This run uses the ASAP7 PDK with modified .lib files. The gates' delay, capacitance and power values were changed, so the results differ from those of the original ASAP7. The other PDK files (.lef, .gds, wire RC) are unchanged.

==> src/rtl/cal_pkg.sv <==
// rtl/cal_pkg.sv - shared field codes, reset values and month-length helper for the calendar core
package cal_pkg;

    localparam logic [2:0] FLD_SEC  = 3'd0;
    localparam logic [2:0] FLD_MIN  = 3'd1;
    localparam logic [2:0] FLD_HOUR = 3'd2;
    localparam logic [2:0] FLD_DAY  = 3'd3;
    localparam logic [2:0] FLD_MON  = 3'd4;
    localparam logic [2:0] FLD_YEAR = 3'd5;
    localparam logic [2:0] FLD_WDAY = 3'd6;

    localparam logic [7:0] RST_YEAR  = 8'd0;
    localparam logic [7:0] RST_MONTH = 8'd1;
    localparam logic [7:0] RST_DAY   = 8'd1;
    localparam logic [7:0] RST_HOUR  = 8'd0;
    localparam logic [7:0] RST_MIN   = 8'd0;
    localparam logic [7:0] RST_SEC   = 8'd0;

    // Year is an offset from 2000, so every multiple of four in range is a leap year.
    function automatic logic [7:0] days_in_month(input logic [7:0] month, input logic [7:0] year);
        logic [7:0] dim;
        case (month)
            8'd2:                      dim = (year[1:0] == 2'b00) ? 8'd29 : 8'd28;
            8'd4, 8'd6, 8'd9, 8'd11:   dim = 8'd30;
            default:                   dim = 8'd31;
        endcase
        return dim;
    endfunction

endpackage

==> src/rtl/alarm_channel.sv <==
// rtl/alarm_channel.sv - one alarm slot: stored hh:mm/enable and sticky hit flag
module alarm_channel (
    input  logic       clk,
    input  logic       rst,
    input  logic       wr_i,
    input  logic [4:0] wr_hour_i,
    input  logic [5:0] wr_min_i,
    input  logic       wr_en_i,
    input  logic       ack_i,
    input  logic       match_en_i,
    input  logic [7:0] nxt_hour_i,
    input  logic [7:0] nxt_min_i,
    input  logic [7:0] nxt_sec_i,
    output logic       hit_o
);

    logic [4:0] hour_q;
    logic [5:0] min_q;
    logic       en_q;
    logic       hit_q, hit_d;
    logic       match;

    // Matching on next-state time makes the flag rise together with the hh:mm:00 display.
    assign match = en_q && match_en_i && (nxt_sec_i == 8'd0) &&
                   (nxt_hour_i == {3'b000, hour_q}) && (nxt_min_i == {2'b00, min_q});

    always_comb begin
        hit_d = hit_q;
        if (match) begin
            hit_d = 1'b1;
        end else if (ack_i || wr_i) begin
            hit_d = 1'b0;
        end
    end

    always_ff @(posedge clk) begin
        if (rst) begin
            hour_q <= 5'd0;
            min_q  <= 6'd0;
            en_q   <= 1'b0;
            hit_q  <= 1'b0;
        end else begin
            if (wr_i) begin
                hour_q <= wr_hour_i;
                min_q  <= wr_min_i;
                en_q   <= wr_en_i;
            end
            hit_q <= hit_d;
        end
    end

    assign hit_o = hit_q;

endmodule

==> src/rtl/calendar_alarm_core.sv <==
// rtl/calendar_alarm_core.sv - 1 Hz calendar/clock with field load port and alarm channels
module calendar_alarm_core
    import cal_pkg::*;
#(
    parameter int NUM_ALARMS  = 2,
    parameter int YEAR_MAX    = 99,
    parameter int RST_WEEKDAY = 6
) (
    input  logic                  clk,
    input  logic                  rst,
    input  logic                  tick,
    input  logic                  mode_12h,
    input  logic                  load_en,
    input  logic [2:0]            load_field,
    input  logic [7:0]            load_value,
    output logic                  load_err,
    input  logic                  alarm_wr,
    input  logic [2:0]            alarm_sel,
    input  logic [4:0]            alarm_hour,
    input  logic [5:0]            alarm_min,
    input  logic                  alarm_en_in,
    input  logic [NUM_ALARMS-1:0] alarm_ack,
    output logic [7:0]            year,
    output logic [7:0]            month,
    output logic [7:0]            day,
    output logic [7:0]            hour,
    output logic [7:0]            minute,
    output logic [7:0]            second,
    output logic [7:0]            disp_hour,
    output logic                  pm,
    output logic [2:0]            weekday,
    output logic [NUM_ALARMS-1:0] alarm_hit
);

    localparam logic [7:0] YEAR_MAX_L = 8'(YEAR_MAX);
    localparam logic [2:0] RST_WDAY_L = 3'(RST_WEEKDAY);

    logic [7:0] sec_q, sec_d, min_q, min_d, hour_q, hour_d;
    logic [7:0] day_q, day_d, month_q, month_d, year_q, year_d;
    logic [2:0] wday_q, wday_d;
    logic       err_q, err_d;
    logic       ld_err, tick_adv;
    logic [7:0] dim_cur, dim_mon, dim_yr;
    logic       alarm_range_ok, alarm_sel_ok;

    assign dim_cur = days_in_month(month_q, year_q);
    assign dim_mon = days_in_month(load_value, year_q);
    assign dim_yr  = days_in_month(month_q, load_value);

    assign alarm_range_ok = (alarm_hour <= 5'd23) && (alarm_min <= 6'd59);
    assign alarm_sel_ok   = (32'(alarm_sel) < NUM_ALARMS);

    always_comb begin
        sec_d    = sec_q;
        min_d    = min_q;
        hour_d   = hour_q;
        day_d    = day_q;
        month_d  = month_q;
        year_d   = year_q;
        wday_d   = wday_q;
        ld_err   = 1'b0;
        tick_adv = 1'b0;
        if (load_en) begin
            // A load in a tick cycle swallows that tick entirely.
            case (load_field)
                FLD_SEC:  if (load_value <= 8'd59) sec_d  = load_value; else ld_err = 1'b1;
                FLD_MIN:  if (load_value <= 8'd59) min_d  = load_value; else ld_err = 1'b1;
                FLD_HOUR: if (load_value <= 8'd23) hour_d = load_value; else ld_err = 1'b1;
                FLD_DAY: begin
                    if (load_value >= 8'd1 && load_value <= dim_cur) day_d = load_value;
                    else ld_err = 1'b1;
                end
                FLD_MON: begin
                    if (load_value >= 8'd1 && load_value <= 8'd12) begin
                        month_d = load_value;
                        if (day_q > dim_mon) day_d = dim_mon;
                    end else begin
                        ld_err = 1'b1;
                    end
                end
                FLD_YEAR: begin
                    if (load_value <= YEAR_MAX_L) begin
                        year_d = load_value;
                        if (day_q > dim_yr) day_d = dim_yr;
                    end else begin
                        ld_err = 1'b1;
                    end
                end
                FLD_WDAY: if (load_value <= 8'd6) wday_d = load_value[2:0]; else ld_err = 1'b1;
                default:  ld_err = 1'b1;
            endcase
        end else if (tick) begin
            tick_adv = 1'b1;
            if (sec_q == 8'd59) begin
                sec_d = 8'd0;
                if (min_q == 8'd59) begin
                    min_d = 8'd0;
                    if (hour_q == 8'd23) begin
                        hour_d = 8'd0;
                        wday_d = (wday_q == 3'd6) ? 3'd0 : wday_q + 3'd1;
                        if (day_q == dim_cur) begin
                            day_d = 8'd1;
                            if (month_q == 8'd12) begin
                                month_d = 8'd1;
                                year_d  = (year_q == YEAR_MAX_L) ? 8'd0 : year_q + 8'd1;
                            end else begin
                                month_d = month_q + 8'd1;
                            end
                        end else begin
                            day_d = day_q + 8'd1;
                        end
                    end else begin
                        hour_d = hour_q + 8'd1;
                    end
                end else begin
                    min_d = min_q + 8'd1;
                end
            end else begin
                sec_d = sec_q + 8'd1;
            end
        end
        err_d = ld_err | (alarm_wr & alarm_sel_ok & ~alarm_range_ok);
    end

    always_ff @(posedge clk) begin
        if (rst) begin
            sec_q   <= RST_SEC;
            min_q   <= RST_MIN;
            hour_q  <= RST_HOUR;
            day_q   <= RST_DAY;
            month_q <= RST_MONTH;
            year_q  <= RST_YEAR;
            wday_q  <= RST_WDAY_L;
            err_q   <= 1'b0;
        end else begin
            sec_q   <= sec_d;
            min_q   <= min_d;
            hour_q  <= hour_d;
            day_q   <= day_d;
            month_q <= month_d;
            year_q  <= year_d;
            wday_q  <= wday_d;
            err_q   <= err_d;
        end
    end

    for (genvar g = 0; g < NUM_ALARMS; g++) begin : g_alarm
        alarm_channel u_alarm_channel (
            .clk        (clk),
            .rst        (rst),
            .wr_i       (alarm_wr && (alarm_sel == 3'(g)) && alarm_range_ok),
            .wr_hour_i  (alarm_hour),
            .wr_min_i   (alarm_min),
            .wr_en_i    (alarm_en_in),
            .ack_i      (alarm_ack[g]),
            .match_en_i (tick_adv),
            .nxt_hour_i (hour_d),
            .nxt_min_i  (min_d),
            .nxt_sec_i  (sec_d),
            .hit_o      (alarm_hit[g])
        );
    end

    always_comb begin
        disp_hour = hour_q;
        if (mode_12h) begin
            if (hour_q == 8'd0) begin
                disp_hour = 8'd12;
            end else if (hour_q > 8'd12) begin
                disp_hour = hour_q - 8'd12;
            end
        end
    end

    assign pm       = (hour_q >= 8'd12);
    assign year     = year_q;
    assign month    = month_q;
    assign day      = day_q;
    assign hour     = hour_q;
    assign minute   = min_q;
    assign second   = sec_q;
    assign weekday  = wday_q;
    assign load_err = err_q;

endmodule

==> config.mk <==
export PLATFORM = asap7
export DESIGN_NAME = calendar_alarm_core
export DESIGN_NICKNAME = d
export VERILOG_FILES = /design/src/rtl/cal_pkg.sv /design/src/rtl/alarm_channel.sv /design/src/rtl/calendar_alarm_core.sv
export SDC_FILE = /design/constraint.sdc
export NUM_CORES = 1
export LEC_CHECK = 0
export ABC_CLOCK_PERIOD_IN_PS = 949
export BUFFER_PORTS_ARGS = -buffer_cell BUFx2_ASAP7_75t_R
export CAP_MARGIN = 20
export CORE_AREA = 1 1 15.5 15.7
export CORNER = TC
export DETAILED_ROUTE_END_ITERATION = 6
export DIE_AREA = 0 0 16.5 16.7
export HOLD_SLACK_MARGIN = 3.0
export PLACE_DENSITY = 0.65
export SKIP_CTS_REPAIR_TIMING = 1
export SLEW_MARGIN = 20
export SYNTH_ARGS = -nofsm -noshare
export SYNTH_HDL_FRONTEND = slang
export SYNTH_SLANG_ARGS = --single-unit
export TC_NLDM_LIB_FILES = /design/modified/asap7sc7p5t_AO_RVT_TT_nldm_211120.lib /design/modified/asap7sc7p5t_INVBUF_RVT_TT_nldm_220122.lib /design/modified/asap7sc7p5t_OA_RVT_TT_nldm_211120.lib /design/modified/asap7sc7p5t_SIMPLE_RVT_TT_nldm_211120.lib /design/modified/asap7sc7p5t_SEQ_RVT_TT_nldm_220123.lib
==> constraint.sdc <==
# times in ps, capacitances in fF
create_clock -name clk -period 949 [get_ports clk]
set_input_delay 189.8 -clock clk [delete_from_list [all_inputs] [get_ports clk]]
set_output_delay 189.8 -clock clk [all_outputs]
set_load 0.5 [all_outputs]
==> asap7_excerpts/config.mk <==
# Excerpt of asap7/config.mk
# The design's config.mk overrides what is set with ?=.
export DONT_USE_CELLS          = *x1p*_ASAP7* *xp*_ASAP7*
export DONT_USE_CELLS          += SDF* ICG*
export IO_PLACER_H             ?= M4
export IO_PLACER_V             ?= M5
export MIN_ROUTING_LAYER       ?= M2
export MIN_CLK_ROUTING_LAYER   ?= M4
export MAX_ROUTING_LAYER       ?= M7
==> asap7_excerpts/tech.lef <==
# Excerpt of asap7/lef/asap7_tech_1x_201209.lef
LAYER M2
  TYPE ROUTING ;
  DIRECTION HORIZONTAL ;
  WIDTH 0.018 ;
  PITCH 0.045 0.036 ;
END M2
LAYER M3
  TYPE ROUTING ;
  DIRECTION VERTICAL ;
  PITCH 0.036 ;
  WIDTH 0.018 ;
END M3
LAYER M4
  TYPE ROUTING ;
  DIRECTION HORIZONTAL ;
  PITCH 0.048 ;
  WIDTH 0.024 ;
END M4
LAYER M5
  TYPE ROUTING ;
  DIRECTION VERTICAL ;
  PITCH 0.048 ;
  WIDTH 0.024 ;
END M5
LAYER M6
  TYPE ROUTING ;
  DIRECTION HORIZONTAL ;
  PITCH 0.064 ;
  WIDTH 0.032 ;
END M6
LAYER M7
  TYPE ROUTING ;
  DIRECTION VERTICAL ;
  PITCH 0.064 ;
  WIDTH 0.032 ;
  TYPE ROUTING ;
  DIRECTION VERTICAL ;
END M7
# Excerpt of asap7/lef/asap7sc7p5t_28_R_1x_220121a.lef
SITE asap7sc7p5t
  CLASS CORE ;
  SIZE 0.054 BY 0.270 ;
END asap7sc7p5t
==> asap7_excerpts/setRC.tcl <==
# Excerpt of asap7/setRC.tcl
# kohm/um and fF/um, for estimates until the routed wires are extracted.
set_layer_rc -layer M2 -resistance 4.62311E-02 -capacitance 1.84542E-01
set_layer_rc -layer M3 -resistance 3.63251E-02 -capacitance 1.53955E-01
set_layer_rc -layer M4 -resistance 2.03083E-02 -capacitance 1.89434E-01
set_layer_rc -layer M5 -resistance 1.93005E-02 -capacitance 1.71593E-01
set_layer_rc -layer M6 -resistance 1.18619E-02 -capacitance 1.76146E-01
set_layer_rc -layer M7 -resistance 1.25311E-02 -capacitance 1.47030E-01
set_wire_rc -signal -resistance 3.23151E-02 -capacitance 1.73323E-01
set_wire_rc -clock -resistance 5.13971E-02 -capacitance 1.44549E-01
==> asap7_excerpts/modified/cells.lib <==
/* modified .lib (not the original values) */
/* An excerpt, not the whole library; the values are the modified ones that the flow read. It holds,
   for a selection of cell families, the type with the most instances after synthesis of run 1. Some
   cells of the worst setup path after layout of run 1 are included. Delay tables are given for some
   arcs of that path, cut to the rows and columns near its slews and loads. Of an arc's conditions,
   only those that set its delay on the path are kept. The other tables are samples, cut to their
   first index points. Units and nominal conditions, the same in each file, are given once.
   Everything else is left out. */
/* /design/modified/asap7sc7p5t_AO_RVT_TT_nldm_211120.lib (modified) */
library (asap7sc7p5t_AO_RVT_TT_nldm_211120) {
  delay_model : table_lookup;
  capacitive_load_unit (1,ff);
  leakage_power_unit : "1pW";
  time_unit : "1ps";
  voltage_unit : "1V";
  nom_voltage : 0.7;
  lu_table_template (delay_template_7x7_x1) {
    variable_1 : input_net_transition;
    variable_2 : total_output_net_capacitance;
  }
  cell (AO21x1_ASAP7_75t_R) {
    area : 0.08748;
    leakage_power () {
      value : 54.5999;
    }
    pin (Y) {
      direction : output;
      function : "(A1 * A2) + (B)";
      max_capacitance : 46.08;
      timing () {
        related_pin : "A1";
        timing_sense : positive_unate;
        timing_type : combinational;
        cell_rise (delay_template_7x7_x1) {
          index_1 ("5, 10, 20");
          index_2 ("0.72, 1.44");
          values ( \
            "29.9547, 35.8341", \
            "31.9451, 37.8216", \
            "35.6012, 41.484" \
          );
        }
      }
    }
    pin (A1) {
      direction : input;
      capacitance : 0.606067;
    }
    pin (A2) {
      direction : input;
      capacitance : 0.621322;
    }
    pin (B) {
      direction : input;
      capacitance : 0.622103;
    }
  }
}
/* /design/modified/asap7sc7p5t_INVBUF_RVT_TT_nldm_220122.lib (modified) */
library (asap7sc7p5t_INVBUF_RVT_TT_nldm_211120) {
  lu_table_template (delay_template_7x7_x1) {
    variable_1 : input_net_transition;
    variable_2 : total_output_net_capacitance;
  }
  cell (BUFx2_ASAP7_75t_R) {
    area : 0.0729;
    leakage_power () {
      value : 92.7697;
    }
    pin (Y) {
      direction : output;
      function : "A";
      max_capacitance : 92.16;
      timing () {
        related_pin : "A";
        timing_sense : positive_unate;
        timing_type : combinational;
        cell_fall (delay_template_7x7_x1) {
          index_1 ("10, 20, 40");
          index_2 ("1.44, 2.88, 5.76");
          values ( \
            "34.2623, 39.482, 48.4298", \
            "40.5183, 45.5925, 54.4264", \
            "51.4612, 56.8167, 65.7997" \
          );
        }
      }
    }
    pin (A) {
      direction : input;
      capacitance : 0.641135;
    }
  }
  cell (INVx1_ASAP7_75t_R) {
    area : 0.04374;
    leakage_power () {
      value : 36.3227;
    }
    pin (Y) {
      direction : output;
      function : "!A";
      max_capacitance : 46.08;
      timing () {
        related_pin : "A";
        timing_sense : negative_unate;
        timing_type : combinational;
        cell_rise (delay_template_7x7_x1) {
          index_1 ("40, 80");
          index_2 ("0.72, 1.44");
          values ( \
            "30.1246, 39.7413", \
            "40.4809, 53.9967" \
          );
        }
      }
    }
    pin (A) {
      direction : input;
      capacitance : 0.502142;
    }
  }
}
/* /design/modified/asap7sc7p5t_OA_RVT_TT_nldm_211120.lib (modified) */
library (asap7sc7p5t_OA_RVT_TT_nldm_211120) {
  lu_table_template (delay_template_7x7_x1) {
    variable_1 : input_net_transition;
    variable_2 : total_output_net_capacitance;
  }
  power_lut_template (power_template_7x7_x1) {
    variable_1 : input_transition_time;
    variable_2 : total_output_net_capacitance;
  }
  cell (OA211x2_ASAP7_75t_R) {
    area : 0.11664;
    leakage_power () {
      value : 83.9764;
    }
    pin (Y) {
      direction : output;
      function : "(A1 * B * C) + (A2 * B * C)";
      max_capacitance : 92.16;
      timing () {
        related_pin : "A1";
        timing_sense : positive_unate;
        timing_type : combinational;
        cell_rise (delay_template_7x7_x1) {
          index_1 ("5, 10, 20");
          index_2 ("1.44, 2.88");
          values ( \
            "39.0738, 45.2922", \
            "41.1666, 47.3928", \
            "45.7636, 51.9673" \
          );
        }
      }
      internal_power () {
        related_pin : "C";
        when : "(!A1 * A2 * B)";
        rise_power (power_template_7x7_x1) {
          index_1 ("5, 10");
          index_2 ("1.44, 2.88");
          values ( \
            "0.153259, 0.158293", \
            "0.151654, 0.156801" \
          );
        }
      }
    }
    pin (A1) {
      direction : input;
      capacitance : 0.458806;
    }
    pin (A2) {
      direction : input;
      capacitance : 0.485894;
    }
    pin (B) {
      direction : input;
      capacitance : 0.370183;
    }
    pin (C) {
      direction : input;
      capacitance : 0.380187;
    }
  }
}
/* /design/modified/asap7sc7p5t_SIMPLE_RVT_TT_nldm_211120.lib (modified) */
library (asap7sc7p5t_SIMPLE_RVT_TT_nldm_211120) {
  lu_table_template (delay_template_7x7_x1) {
    variable_1 : input_net_transition;
    variable_2 : total_output_net_capacitance;
  }
  power_lut_template (power_template_7x7_x1) {
    variable_1 : input_transition_time;
    variable_2 : total_output_net_capacitance;
  }
  cell (AND2x2_ASAP7_75t_R) {
    area : 0.08748;
    pin (Y) {
      direction : output;
      function : "(A * B)";
      max_capacitance : 92.16;
      timing () {
        related_pin : "B";
        timing_sense : positive_unate;
        timing_type : combinational;
        cell_fall (delay_template_7x7_x1) {
          index_1 ("80, 160, 320");
          index_2 ("1.44, 2.88");
          values ( \
            "63.0919, 68.4761", \
            "83.2733, 89.2929", \
            "111.412, 118.348" \
          );
        }
      }
    }
    pin (A) {
      direction : input;
      capacitance : 0.536492;
    }
    pin (B) {
      direction : input;
      capacitance : 0.584217;
    }
  }
  cell (AND3x1_ASAP7_75t_R) {
    area : 0.08748;
    leakage_power () {
      value : 76.5776;
    }
    pin (Y) {
      direction : output;
      function : "(A * B * C)";
      max_capacitance : 46.08;
    }
    pin (A) {
      direction : input;
      capacitance : 0.654628;
    }
    pin (B) {
      direction : input;
      capacitance : 0.613847;
    }
    pin (C) {
      direction : input;
      capacitance : 0.613042;
    }
  }
  cell (NAND2x1_ASAP7_75t_R) {
    area : 0.08748;
    leakage_power () {
      value : 52.9166;
    }
    pin (Y) {
      direction : output;
      function : "(!A) + (!B)";
      max_capacitance : 46.08;
      timing () {
        related_pin : "A";
        timing_sense : negative_unate;
        timing_type : combinational;
        cell_rise (delay_template_7x7_x1) {
          index_1 ("5, 10");
          index_2 ("0.72, 1.44, 2.88");
          values ( \
            "14.6317, 18.8112, 26.9631", \
            "17.0504, 21.3671, 29.4918" \
          );
        }
      }
      internal_power () {
        related_pin : "B";
        rise_power (power_template_7x7_x1) {
          index_1 ("5, 10");
          index_2 ("0.72, 1.44");
          values ( \
            "0.176444, 0.183463", \
            "0.169503, 0.175002" \
          );
        }
      }
    }
    pin (A) {
      direction : input;
      capacitance : 1.16842;
    }
    pin (B) {
      direction : input;
      capacitance : 1.16859;
    }
  }
  cell (NOR2x1_ASAP7_75t_R) {
    area : 0.08748;
    leakage_power () {
      value : 65.6502;
    }
    pin (Y) {
      direction : output;
      function : "(!A * !B)";
      max_capacitance : 46.08;
      timing () {
        related_pin : "A";
        timing_sense : negative_unate;
        timing_type : combinational;
        cell_rise (delay_template_7x7_x1) {
          index_1 ("5, 10");
          index_2 ("0.72, 1.44, 2.88");
          values ( \
            "11.2054, 14.5927, 21.2658", \
            "13.0207, 16.4348, 23.1426" \
          );
        }
      }
    }
    pin (A) {
      direction : input;
      capacitance : 0.981333;
    }
    pin (B) {
      direction : input;
      capacitance : 0.996836;
    }
  }
  cell (OR3x1_ASAP7_75t_R) {
    area : 0.08748;
    leakage_power () {
      value : 57.2962;
    }
    pin (Y) {
      direction : output;
      function : "(A) + (B) + (C)";
      max_capacitance : 46.08;
      timing () {
        related_pin : "A";
        timing_sense : positive_unate;
        timing_type : combinational;
        cell_rise (delay_template_7x7_x1) {
          index_1 ("5, 10, 20");
          index_2 ("0.72, 1.44, 2.88");
          values ( \
            "25.9442, 31.9117, 43.2524", \
            "29.2118, 35.1681, 46.5266", \
            "34.818, 40.7887, 52.1598" \
          );
        }
      }
    }
    pin (A) {
      direction : input;
      capacitance : 0.715726;
    }
    pin (B) {
      direction : input;
      capacitance : 0.669205;
    }
    pin (C) {
      direction : input;
      capacitance : 0.669551;
    }
  }
  cell (XNOR2x2_ASAP7_75t_R) {
    area : 0.16038;
    leakage_power () {
      value : 96.9802;
    }
    pin (Y) {
      direction : output;
      function : "(A * B) + (!A * !B)";
      max_capacitance : 92.16;
      timing () {
        related_pin : "B";
        timing_sense : negative_unate;
        timing_type : combinational;
        when : "!A";
        cell_fall (delay_template_7x7_x1) {
          index_1 ("20, 40, 80");
          index_2 ("1.44, 2.88, 5.76");
          values ( \
            "57.3573, 62.8245, 71.7326", \
            "63.2427, 68.7027, 77.6035", \
            "71.6867, 77.1072, 85.9808" \
          );
        }
      }
    }
    pin (A) {
      direction : input;
      capacitance : 0.87539;
    }
    pin (B) {
      direction : input;
      capacitance : 0.846313;
    }
  }
}
/* /design/modified/asap7sc7p5t_SEQ_RVT_TT_nldm_220123.lib (modified) */
library (asap7sc7p5t_SEQ_RVT_TT_nldm_220123) {
  lu_table_template (delay_template_7x7) {
    variable_1 : input_net_transition;
    variable_2 : total_output_net_capacitance;
  }
  power_lut_template (passive_power_template_7x1) {
    variable_1 : input_transition_time;
  }
  cell (DFFHQNx1_ASAP7_75t_R) {
    area : 0.2916;
    leakage_power () {
      value : 174.6;
    }
    pin (QN) {
      direction : output;
      function : "IQN";
      max_capacitance : 46.08;
      timing () {
        related_pin : "CLK";
        timing_sense : non_unate;
        timing_type : rising_edge;
        cell_fall (delay_template_7x7) {
          index_1 ("40, 80, 160");
          index_2 ("2.88, 5.76, 11.52");
          values ( \
            "108.548, 127.942, 160.154", \
            "120.624, 140.03, 172.229", \
            "136.896, 156.303, 188.526" \
          );
        }
      }
    }
    pin (CLK) {
      direction : input;
      capacitance : 0.579178;
      internal_power () {
        when : "(!D * !QN)";
        fall_power (passive_power_template_7x1) {
          index_1 ("5, 10");
          values ( \
            "0.413163, 0.410692" \
          );
        }
      }
    }
    pin (D) {
      direction : input;
      capacitance : 0.681763;
    }
    ff (IQN,IQNN) {
      clocked_on : "CLK";
      next_state : "!D";
    }
  }
}
# results with the modified .lib
==> The excerpt's cells in the synthesized netlist of run 1 <==
{ "synth_cell_usage": {"columns": ["cell_type", "count", "area_um2"], "rows": [
  ["DFFHQNx1", 78, 22.745],
  ["INVx1", 71, 3.106],
  ["BUFx2", 67, 4.884],
  ["NAND2x1", 62, 5.424],
  ["AO21x1", 49, 4.287],
  ["OA211x2", 44, 5.132],
  ["OR3x1", 44, 3.849],
  ["NOR2x1", 42, 3.674],
  ["AND3x1", 35, 3.062],
  ["AND2x2", 30, 2.624],
  ["XNOR2x2", 19, 3.047],
  ["types not in the excerpt (35)", 261, 30.953],
  ["total", 802, 92.787]
]} }

==> Slew, load and delay along the final worst setup path of run 1 <==
With extracted wires. A load is pins plus wire; the timer also models wire resistance, so a delay can differ from the table's value at that load.
{ "layout_path_start": {"kind": "flip-flop to output port", "launch_clk_at_ps": 125.3} }
{ "layout_path_arcs": {"columns": ["cell_type", "arc", "edges", "wire_delay_in_ps", "in_slew_ps", "output_load_fF", "arc_delay_ps", "t_out_ps"], "rows": [
  ["DFFHQNx1", "CLK->QN", "rise->fall", 0.0, 51.1, 7.49, 140.6, 266.0],
  ["AND2x2", "B->Y", "fall->fall", 0.7, 104.0, 1.37, 68.8, 335.5],
  ["AND3x1", "C->Y", "fall->fall", 0.1, 20.6, 3.22, 46.3, 381.9],
  ["INVx1", "A->Y", "fall->rise", 0.1, 42.8, 1.25, 38.1, 420.2],
  ["AND3x1", "C->Y", "rise->rise", 0.0, 42.8, 2.38, 58.8, 479.0],
  ["AND3x1", "C->Y", "rise->rise", 0.3, 43.8, 2.04, 56.7, 536.1],
  ["XNOR2x2", "B->Y", "rise->fall", 0.2, 41.5, 0.69, 60.7, 597.0],
  ["BUFx2", "A->Y", "fall->fall", 0.0, 17.1, 0.70, 36.0, 633.0]
]} }
{ "layout_capture": {"arrival_time_ps": 633.1, "required_time_ps": 759.2, "setup_slack_ps": 126.1} }

# results with the modified .lib
==> results of run 1 <==
-- area by class of cell --
cell class | count | area, µm²
fill | 1132 | 112
multi-input combinational | 553 | 58.4
sequential | 78 | 22.7
timing repair buffer | 113 | 8.70
inverter | 78 | 3.57
tap | 108 | 3.15
clock buffer | 11 | 1.06
clock inverter | 5 | 0.962
-- worst max path at each step --
stage	start	slack [ps]	endpoint
CTS	hour[6]	126	disp_hour[6]
global placement	load_value[7]	57	day[6]
floorplan	load_value[5]	87	day[2]
detailed placement	load_value[7]	51	day[5]
global route	hour[6]	108	disp_hour[6]
finish	hour[6]	126	disp_hour[6]
-- critical path, delay by kind of cell (launching register included) --
| kind | cells | cell delay [ps] |
|---|---|---|
| simple gates | 4 | 231 |
| flops | 1 | 141 |
| buf+inv | 2 | 74 |
| xor+xnor | 1 | 61 |
-- kinds of logic after synthesis --
logic type | after synthesis
flip-flops | 78
AND/OR/NAND/NOR | 312
buffers and inverters | 171
XOR/XNOR | 27
AO/OA/AOI/OAI | 214
-- metal layers --
layer | track usage (%) | vias up
M7 | 0 | -
M6 | 0 | 0
M5 | 1.96 | 0
M4 | 2.54 | 71
M3 | 17.5 | 484
M2 | 24.9 | 4079
M1 | - | 2905
-- layout by cell type, fill, tap and decap left out, drive strengths merged, types with 26 or more instances in the layout --
cell type / synthesis / routed
BUF: 93 / 124
INV: 78 / 81
DFFHQN: 78 / 78
NAND2: 63 / 63
AO21: 50 / 50
OR3: 44 / 44
OA211: 44 / 44
NOR2: 42 / 42
AND3: 36 / 36
AND2: 30 / 30
OR4: 28 / 28
AOI21: 26 / 26
-- stage by stage --
step	util, %	hold slack, ps
detailed placement	45.7	134
floorplan	-	126
finish	46.7	106
global route	46.7	100
global placement	45.7	136
CTS	46.6	103
-- power by group --
part	switching [mW]	internal [mW]	total, mW
Combinational	0.0264	0.0176	0.0441
Sequential	0.00403	0.0724	0.0764
Clock	0.0433	0.0171	0.0605
Total	0.0738	0.107	0.181
-- flip-flops by register name (all words and copies together), names as in the netlist --
signal	cells
g_alarm.u_alarm_channel.min_q	12
g_alarm.u_alarm_channel.hour_q	10
day	8
hour	8
minute	8
month	8
second	8
year	8
weekday	3
g_alarm.u_alarm_channel.en_q	2
g_alarm.u_alarm_channel.hit_o	2
load_err	1
==> impl_metrics.env, run 1 <==
export IMPL_first_pass_grt_wire_length_um=3410
export IMPL_path_clk_slew_ps=52
export IMPL_critical_path_class="reg2out"
export IMPL_synth_top_cells_by_area="DFFHQNx1_ASAP7_75t_R, NAND2x1_ASAP7_75t_R, OA211x2_ASAP7_75t_R"
export IMPL_route_m3_wl_um=999
export IMPL_async_flop_share_pct=0
export IMPL_initial_utilization_pct=44.0
export IMPL_cts_root_buf="BUFx4_ASAP7_75t_R"
export IMPL_area_growth_synth_to_final_pct=6.29
export IMPL_setup_repair_after_global_routing_missed_its_margin="no"
export IMPL_synth_cell_area_um2=92.8
export IMPL_antennaDiodeCount=0
export IMPL_place_hpwl_um=1640
export IMPL_worst_endpoint_required_ps=759
export IMPL_final_layout_size_suffix_gt1_share_pct=35.7
export IMPL_die_width_um=16.5
export IMPL_timing_reg2reg_worst_path_depth=8
export IMPL_numPortBuffers=96
export IMPL_die_area_um2=276
export IMPL_worst_ir_drop_vdd_v=0.000603
export IMPL_post_synth_most_frequent_cells="DFFHQNx1_ASAP7_75t_R, INVx1_ASAP7_75t_R, BUFx2_ASAP7_75t_R, NAND2x1_ASAP7_75t_R, AO21x1_ASAP7_75t_R"
export IMPL_grt_pass1_vias=6685
export IMPL_detail_routed_via_count_per_cell=7.97
export IMPL_timing_final_crit_period_ps=823
export IMPL_final_cells=946
export IMPL_wl_m4_um=227
export IMPL_complex_gate_fraction_of_the_synthesized_area_pct=26.5
export IMPL_number_of_detailed_route_iterations_in_the_first_pass=4
export IMPL_timing_fmax_mhz=1220
export IMPL_yosys_register_bits=78
export IMPL_route_detailed_wl_per_inst_um=2.32
export IMPL_synth_nets=836
export IMPL_route_final_wire_length_um=2200
export IMPL_report_final_slew_viol_count=0
export IMPL_drc_errors=0
export IMPL_io_pins=97
export IMPL_core_um2=211
export IMPL_timing_hold_worst_path_depth=2
export IMPL_synth_warning_count=1
export IMPL_finalWorstSetupSlack_ps=126
export IMPL_synth_most_common_cell="DFFHQNx1_ASAP7_75t_R"
export IMPL_dpl_cell_area_um2=96.4
export IMPL_crit_path_end_kind="output pin"
export IMPL_detailedRoute_firstIterationViolations=253
export IMPL_biggest_area_consumer_among_synthesized_cells="DFFHQNx1_ASAP7_75t_R"
export IMPL_maximum_number_of_pins_on_one_net_before_global_route_repair=56
export IMPL_critical_path_max_stage_delay_ps=141
export IMPL_worst_r2r_endpoint="g_alarm[0].u_alarm_channel.hit_o"
export IMPL_synth_main_ff_cell="DFFHQNx1_ASAP7_75t_R"
export IMPL_finalCritPeriodShare_pct=86.7
export IMPL_max_slew_margin_rel_pct=35.7
export IMPL_min_from="alarm_en_in"
export IMPL_cts_htree_levels=3
export IMPL_routabilityCongestion=0.595
export IMPL_grt_overflow_total=0
export IMPL_cts_buffers=9
export IMPL_crit_reg2reg_launch="second[2]"
export IMPL_leakage_power_of_the_design_nw=57.1
export IMPL_path_max_fanout=8
export IMPL_m2Wirelength_um=918
export IMPL_powerDensity_nw_per_um2=1840
export IMPL_clock_tree_from_tritoncts="done"
export IMPL_fp_dieH_um=16.7
export IMPL_synth_simple_gate_area_share_pct=31.8
export IMPL_setup_viol=0
export IMPL_p_total_mw=0.181
export IMPL_crit_path_start_kind="register"
export IMPL_status="finished clean"
export IMPL_count_of_vias_placed_by_the_detailed_router=7539
export IMPL_fin_nets=867
export IMPL_top_layer="M5"
export IMPL_min_path_type="in2reg"
export IMPL_placement_rows=54
export IMPL_clock_tree_buffer_depth=2
export IMPL_cp_arrival_ps=633
export IMPL_proportion_of_synthesized_chip_area_in_sequential_cells_pct=24.5
export IMPL_synthesis_instances=802
export IMPL_postSynthAreaPerCell_um2=0.116
export IMPL_setup_total_negative_slack_ps=0
export IMPL_worst_hold_path_endpoint="g_alarm[1].u_alarm_channel.en_q"
export IMPL_finalHoldViolations=0
export IMPL_dpl_worst_slack_ps=51.1
export IMPL_fin_skew_ps=10.9
export IMPL_critical_path_slowest_cell="DFFHQNx1_ASAP7_75t_R"
export IMPL_drt_antenna_violating_nets=0
export IMPL_slew_at_the_pin_with_the_worst_max_slew_slack_ps=206
export IMPL_crit_path_cell_trace="AND2x2, AND3x1, INVx1, AND3x1, AND3x1, XNOR2x2, BUFx2"
export IMPL_yosys_area_top_type_share_pct=24.5
export IMPL_synthDistinctLibCells=46
export IMPL_synth_comb_area_leader="simple AND/OR/NAND/NOR gates"
export IMPL_worst_r2r_setup_slack_ps=136
export IMPL_number_of_instances_in_the_placed_design=929
export IMPL_clock_latency_ps=127
export IMPL_cap_violations=0
export IMPL_grt_use_total_pct=9.57
export IMPL_final_design_area_no_fill_um2=98.6
export IMPL_synthXorXnorAreaFrac_pct=4.67
export IMPL_clock_sinks=78
export IMPL_critical_path_most_common_cell="AND3x1_ASAP7_75t_R"
export IMPL_synthAdderAreaFrac_pct=0
No activity file was read; power rests on OpenSTA's default activity.
==> run 2: changes to the inputs <==
BUFFER_PORTS_ARGS = -buffer_cell BUFx4_ASAP7_75t_R   (was -buffer_cell BUFx2_ASAP7_75t_R)
CORE_AREA = 1 1 15 15.2   (was 1 1 15.5 15.7)
CTS_CLUSTER_SIZE = 10   (was not set)
DIE_AREA = 0 0 16 16.2   (was 0 0 16.5 16.7)
SYNTH_HIERARCHICAL = 1   (was not set)
SYNTH_MINIMUM_KEEP_SIZE = 0   (was not set)
# results with the modified .lib
==> run 2 against run 1 <==
Net effect:
- critical path depth increased by 5
- largest cell class unchanged
- clock skew down 1.9 ps
- synthesized cell count is 5.6% lower
- first-iteration DRC count decreased by 8.7%
- the flow now finishes with violations (negative setup slack)
==> impl_metrics.env, run 2 <==
export IMPL_status="finished with violations"
export IMPL_failed_checks="negative setup slack"
export IMPL_crit_path_start_kind="register"
export IMPL_grt_pass1_vias=7337
export IMPL_slew_at_the_pin_with_the_worst_max_slew_slack_ps=229
export IMPL_setup_viol=2
export IMPL_nFillCells=1119
export IMPL_finalWorstSetupSlack_ps=-91.4
export IMPL_power_frac_clock_pct=34.1
export IMPL_setup_total_negative_slack_ps=-180
export IMPL_powerDensity_nw_per_um2=1750
export IMPL_proportion_of_synthesized_chip_area_in_sequential_cells_pct=26.3
export IMPL_final_cells=998
export IMPL_p_total_mw=0.182
export IMPL_multi_input_comb_area_um2=56.7
export IMPL_layout_cells_most_common="BUFx4_ASAP7_75t_R"
export IMPL_path_clk_slew_ps=48
export IMPL_biggest_area_consumer_among_synthesized_cells="DFFHQNx1_ASAP7_75t_R"
export IMPL_cp_arrival_ps=1134
export IMPL_synth_nets=791
export IMPL_total_switching_power_mw=0.0723
export IMPL_routabilityCongestion=0.622
export IMPL_combinationalPowerShare_pct=25.1
export IMPL_clock_sinks=78
export IMPL_core_um2=196
export IMPL_async_flop_share_pct=0
export IMPL_number_of_instances_in_the_placed_design=981
export IMPL_cts_buffers=9
export IMPL_synth_top_cells_by_area="DFFHQNx1_ASAP7_75t_R, AO21x1_ASAP7_75t_R, OA21x2_ASAP7_75t_R"
export IMPL_synth_cell_area_um2=86.4
export IMPL_count_of_vias_placed_by_the_detailed_router=7730
export IMPL_sw_frac_of_total_pct=39.6
export IMPL_detail_routed_via_count_per_cell=7.75
export IMPL_io_pins=97
export IMPL_post_synth_most_frequent_cells="INVx1_ASAP7_75t_R, DFFHQNx1_ASAP7_75t_R, AO21x1_ASAP7_75t_R"
export IMPL_die_width_um=16
export IMPL_postSynthAreaPerCell_um2=0.114
export IMPL_critical_path_class="reg2reg"
export IMPL_number_of_detailed_route_iterations_in_the_first_pass=4
export IMPL_detailedRoute_firstIterationViolations=231
export IMPL_synth_warning_count=34
export IMPL_area_growth_synth_to_final_pct=20.7
export IMPL_place_hpwl_um=1820
export IMPL_finalHoldViolations=0
export IMPL_path_max_fanout=3
export IMPL_clock_tree_from_tritoncts="done"
export IMPL_pwr_share_seq_pct=40.8
export IMPL_clock_latency_ps=125
export IMPL_yosys_area_top_type_share_pct=26.3
export IMPL_grt_overflow_total=0
export IMPL_first_pass_grt_wire_length_um=3620
export IMPL_numPortBuffers=96
export IMPL_crit_path_end_kind="register"
export IMPL_clock_tree_buffer_depth=2
export IMPL_drt_antenna_violating_nets=0
export IMPL_crit_path_cell_trace="OR4x1, OR4x1, OR5x1, OR2x2, OR3x1, AO21x1, AO21x1, OR4x1, OR5x1, OR5x1, OR5x1, AOI21x1"
export IMPL_min_path_type="reg2reg"
export IMPL_fin_nets=923
export IMPL_drc_errors=0
export IMPL_layout_cells_most_common_list="BUFx4_ASAP7_75t_R, INVx1_ASAP7_75t_R, DFFHQNx1_ASAP7_75t_R, BUFx3_ASAP7_75t_R, AO21x1_ASAP7_75t_R"
export IMPL_finalCritPeriodShare_pct=110
export IMPL_fp_dieH_um=16.2
export IMPL_synth_main_ff_cell="DFFHQNx1_ASAP7_75t_R"
export IMPL_grt_use_total_pct=10.7
export IMPL_cts_root_buf="BUFx4_ASAP7_75t_R"
export IMPL_critical_path_slowest_cell="DFFHQNx1_ASAP7_75t_R"
export IMPL_worst_ir_drop_vdd_v=0.000791
export IMPL_timing_fmax_mhz=961
export IMPL_timing_final_crit_period_ps=1040
export IMPL_regMostFlops="g_alarm.u_alarm_channel/min_q"
export IMPL_placement_rows=52
export IMPL_synthesis_instances=757
export IMPL_antennaDiodeCount=0
export IMPL_final_seq_area_um2=22.7
export IMPL_worst_endpoint_required_ps=1043
export IMPL_largestRegisters="g_alarm.u_alarm_channel/min_q: 12 flops, g_alarm.u_alarm_channel/hour_q: 10 flops"
export IMPL_final_layout_size_suffix_gt1_share_pct=41.5
export IMPL_leakage_power_of_the_design_nw=69.2
export IMPL_fin_skew_ps=8.97
export IMPL_die_area_um2=259
export IMPL_route_detailed_wl_per_inst_um=2.32
export IMPL_initial_utilization_pct=44.2
export IMPL_synthDistinctLibCells=31
export IMPL_yosys_register_bits=78
export IMPL_cap_violations=0
export IMPL_largest_register_ffs=12
export IMPL_route_final_wire_length_um=2320
export IMPL_critical_path_most_common_cell="OR5x1_ASAP7_75t_R"
export IMPL_power_internal_mw=0.110
export IMPL_maximum_number_of_pins_on_one_net_before_global_route_repair=44
export IMPL_report_final_slew_viol_count=0
export IMPL_setup_repair_after_global_routing_missed_its_margin="yes"
export IMPL_max_slew_margin_rel_pct=28.6
export IMPL_critical_path_max_stage_delay_ps=106
export IMPL_cts_htree_levels=3
export IMPL_synth_most_common_cell="INVx1_ASAP7_75t_R"
-- run 2: cell type report --
cell class	instances	area share [%]
Multi-Input combinational cell	552	54.4
Timing Repair Buffer	167	15.5
Clock inverter	4	0.839
Sequential cell	78	21.8
Clock buffer	12	1.17
Tap cell	104	2.91
Inverter	81	3.44
-- run 2: kinds of logic (layout without fill, tap and decap cells) --
group           after synthesis  after routing  share of synthesized area [%]
compound gates              215            215                           27.4
xor+xnor                     31             31                           5.75
buf+inv                     127            264                           8.06
flops                        78             78                           26.3
simple gates                306            306                           32.5
-- run 2: through the flow --
stage	hold WS (ps)	setup slack [ps]	instance area, µm²	utilization (%)
after floorplan	104	-102	86.4	-
after global placement	110	-129	102	52.2
after detailed placement	113	-139	102	52.2
after CTS	112	-107	104	53.3
after global routing	115	-117	104	53.3
final	112	-91.4	104	53.3
-- run 2: worst max-delay path, delay by kind of cell (launching register included) --
kind / cells / cell delay [ps]
compound gates: 3 / 133
flops: 1 / 106
simple gates: 9 / 771
-- run 2: worst paths after layout --
check / cells past startpoint / slack (ps) / end / startpoint
setup / recovery: 12 / -91 / g_alarm[1].u_alarm_channel/hit_o / minute[1]
hold / removal: 2 / 112 / g_alarm[0].u_alarm_channel/en_q / g_alarm[0].u_alarm_channel/en_q
setup reg to reg: 12 / -91 / g_alarm[1].u_alarm_channel/hit_o / minute[1]
hold reg to reg: 2 / 112 / g_alarm[0].u_alarm_channel/en_q / g_alarm[0].u_alarm_channel/en_q
-- run 2: layer usage --
| metal | part of all wire (%) | wire length [µm] | GRT usage, % | up-vias |
|---|---|---|---|---|
| M7 | 0 | 0 | 0 | - |
| M6 | 0 | 0 | 0 | 0 |
| M2 | 35 | 816 | 22.6 | 4197 |
| M3 | 53 | 1220 | 23.7 | 489 |
| M1 | - | - | - | 2950 |
| M4 | 7.8 | 180 | 1.72 | 94 |
| M5 | 4.1 | 95 | 3.72 | 0 |
-- run 2: power by group through the flow --
stage | logic [mW] | clock network, mW | registers [mW]
after floorplan | 0.0320 | 0 | 0.0768
after detailed placement | 0.0453 | 0 | 0.0775
after CTS | 0.0455 | 0.0625 | 0.0743
after global routing | 0.0477 | 0.0654 | 0.0745
after global placement | 0.0449 | 0 | 0.0774
final | 0.0458 | 0.0622 | 0.0743
==> run 3: changes to the inputs <==
MAX_ROUTING_LAYER = M5   (was not set)
# results with the modified .lib
==> run 3 against run 2 <==
Net effect:
- the run still ends with negative setup slack unresolved
- sequential cell count unchanged
- register-to-register slack about the same
- clock skew rose by 0.45 ps
- first-iteration DRC count shrank 21%
- wire length rose by 0.17%
- sequential share of layout area hardly changed
- clock-buffer cell count stayed put
- setup slack better by 0.81 ps
- cell count grew 0.20%
- critical endpoint is now g_alarm[0].u_alarm_channel/hit_o
- final area rose by 0.18%
- via count decreased by 0.17%
- clock power up 0.8%
==> impl_metrics.env, run 3 (same netlist as run 2, synthesis figures left out) <==
export IMPL_status="finished with violations"
export IMPL_failed_checks="negative setup slack"
export IMPL_grt_use_total_pct=13.9
export IMPL_maximum_number_of_pins_on_one_net_before_global_route_repair=44
export IMPL_min_from="g_alarm[0].u_alarm_channel/en_q"
export IMPL_route_final_wire_length_um=2320
export IMPL_fp_dieH_um=16.2
export IMPL_critical_path_class="reg2reg"
export IMPL_crit_path_end_kind="register"
export IMPL_place_hpwl_um=1800
export IMPL_core_um2=196
export IMPL_placement_rows=52
export IMPL_largestRegisters="g_alarm.u_alarm_channel/min_q: 12 flops, g_alarm.u_alarm_channel/hour_q: 10 flops"
export IMPL_layout_cells_most_common="BUFx4_ASAP7_75t_R"
export IMPL_grt_overflow_total=0
export IMPL_clock_tree_from_tritoncts="done"
export IMPL_total_switching_power_mw=0.0726
export IMPL_pwr_share_seq_pct=40.7
export IMPL_nFillCells=1090
export IMPL_cts_buffers=9
export IMPL_critical_path_slowest_cell="OR5x1_ASAP7_75t_R"
export IMPL_power_internal_mw=0.110
export IMPL_detailedRoute_firstIterationViolations=183
export IMPL_final_seq_area_um2=22.7
export IMPL_power_frac_clock_pct=34.3
export IMPL_worst_path_buf_inv=0
export IMPL_timing_final_crit_period_ps=1040
export IMPL_setup_viol=2
export IMPL_die_width_um=16
export IMPL_crit_path_cell_trace="OR4x1, OR4x1, OR5x1, OR2x2, OR3x1, AO21x1, AO21x2, OR4x1, OR5x1, OR5x1, OR5x1, AOI21x1"
export IMPL_setup_total_negative_slack_ps=-175
export IMPL_drc_errors=0
export IMPL_timing_hold_ws_ps=109
export IMPL_max_slew_margin_rel_pct=28.3
export IMPL_cp_arrival_ps=1136
export IMPL_regMostFlops="g_alarm.u_alarm_channel/min_q"
export IMPL_worst_ir_drop_vdd_v=0.000642
export IMPL_timing_fmax_mhz=962
export IMPL_crit_reg2reg_launch="minute[4]"
export IMPL_setup_repair_after_global_routing_missed_its_margin="yes"
export IMPL_worst_r2r_setup_slack_ps=-91
export IMPL_worst_endpoint_required_ps=1045
export IMPL_multi_input_comb_area_um2=56.7
export IMPL_combinationalPowerShare_pct=25.0
export IMPL_powerDensity_nw_per_um2=1750
export IMPL_report_final_slew_viol_count=0
export IMPL_min_path_type="reg2reg"
export IMPL_number_of_detailed_route_iterations_in_the_first_pass=4
export IMPL_fin_skew_ps=9.42
export IMPL_layout_cells_most_common_list="BUFx4_ASAP7_75t_R, INVx1_ASAP7_75t_R, DFFHQNx1_ASAP7_75t_R, BUFx3_ASAP7_75t_R, AO21x1_ASAP7_75t_R"
export IMPL_initial_utilization_pct=44.2
export IMPL_drt_antenna_violating_nets=0
export IMPL_routabilityCongestion=0.703
export IMPL_count_of_vias_placed_by_the_detailed_router=7717
export IMPL_final_layout_size_suffix_gt1_share_pct=41.7
export IMPL_top_delay_family_on_crit_path="simple AND/OR/NAND/NOR gates"
export IMPL_cap_violations=0
export IMPL_clock_tree_buffer_depth=2
export IMPL_finalWorstSetupSlack_ps=-90.6
export IMPL_critical_path_max_stage_delay_ps=101
export IMPL_fin_nets=925
export IMPL_timing_hold_worst_path_depth=2
export IMPL_utilization_pct=53.4
export IMPL_detail_routed_via_count_per_cell=7.72
export IMPL_sw_frac_of_total_pct=39.8
export IMPL_wl_m4_um=192
export IMPL_path_max_fanout=3
export IMPL_area_growth_synth_to_final_pct=20.9
export IMPL_worst_r2r_endpoint="g_alarm[0].u_alarm_channel/hit_o"
export IMPL_cts_root_buf="BUFx4_ASAP7_75t_R"
export IMPL_die_area_um2=259
export IMPL_critical_path_most_common_cell="OR5x1_ASAP7_75t_R"
export IMPL_route_detailed_wl_per_inst_um=2.32
export IMPL_timing_reg2reg_worst_path_depth=12
export IMPL_clock_latency_ps=127
export IMPL_clock_sinks=78
export IMPL_m2Wirelength_um=824
export IMPL_io_pins=97
export IMPL_numPortBuffers=96
export IMPL_first_pass_grt_wire_length_um=3610
export IMPL_grt_pass1_vias=7288
export IMPL_path_clk_slew_ps=49
export IMPL_finalCritPeriodShare_pct=110
export IMPL_crit_path_start_kind="register"
export IMPL_p_total_mw=0.183
export IMPL_finalHoldViolations=0
export IMPL_worst_hold_path_endpoint="g_alarm[0].u_alarm_channel/en_q"
export IMPL_antennaDiodeCount=0
export IMPL_leakage_power_of_the_design_nw=69.5
export IMPL_slew_at_the_pin_with_the_worst_max_slew_slack_ps=229
export IMPL_route_m3_wl_um=1230
export IMPL_largest_register_ffs=12
export IMPL_cts_htree_levels=3
run 3: how the worst max path moves through the flow:
stage	startpoint	cells past startpoint	endpoint	slack [ps]
floorplan	minute[0]	12	g_alarm[0].u_alarm_channel/hit_o	-102
global placement	tick	13	g_alarm[0].u_alarm_channel/hit_o	-129
detailed placement	tick	13	g_alarm[0].u_alarm_channel/hit_o	-140
CTS	minute[1]	12	g_alarm[0].u_alarm_channel/hit_o	-115
global route	minute[1]	12	g_alarm[0].u_alarm_channel/hit_o	-107
finish	minute[4]	12	g_alarm[0].u_alarm_channel/hit_o	-91
run 3: metrics by stage:
| step | std cells | setup WS, ps | cell area, µm² |
|---|---|---|---|
| 2_1_floorplan | 757 | -102 | 86.4 |
| 3_3_place_gp | 980 | -129 | 102 |
| 3_5_place_dp | 980 | -140 | 102 |
| 4_1_cts | 996 | -115 | 104 |
| 5_1_grt | 1000 | -107 | 104 |
| 6_report | 1000 | -90.6 | 104 |
run 3: layout make-up:
cell class | count | area share, %
inverters | 81 | 3.43
flip-flops and latches | 78 | 21.8
clock inverters | 4 | 0.837
multi-input cells | 552 | 54.3
clock buffers | 12 | 1.17
repair buffers | 169 | 15.6
well taps | 104 | 2.90
run 3: worst reg2reg max path: cells and delay by family, from the launching register on:
family,cells,stage delay (ps)
compound gates,3,133
simple gates,9,778
flops,1,100
run 3: power by group through the flow:
stage               combinational (mW)  sequential, mW  clock (mW)
floorplan                       0.0320          0.0768           0
global placement                0.0448          0.0775           0
detailed placement              0.0452          0.0775           0
CTS                             0.0454          0.0743      0.0627
global route                    0.0476          0.0745      0.0656
finish                          0.0456          0.0743      0.0627
run 3: per-layer routing:
layer / global-route usage (%) / share of wire [%] / up-vias
M1: - / - / 2954
M2: 22.6 / 36 / 4145
M3: 23.8 / 53 / 539
M4: 1.84 / 8.3 / 79
M5: 3.24 / 3.4 / 0
M6: - / 0 / 0
M7: - / 0 / -
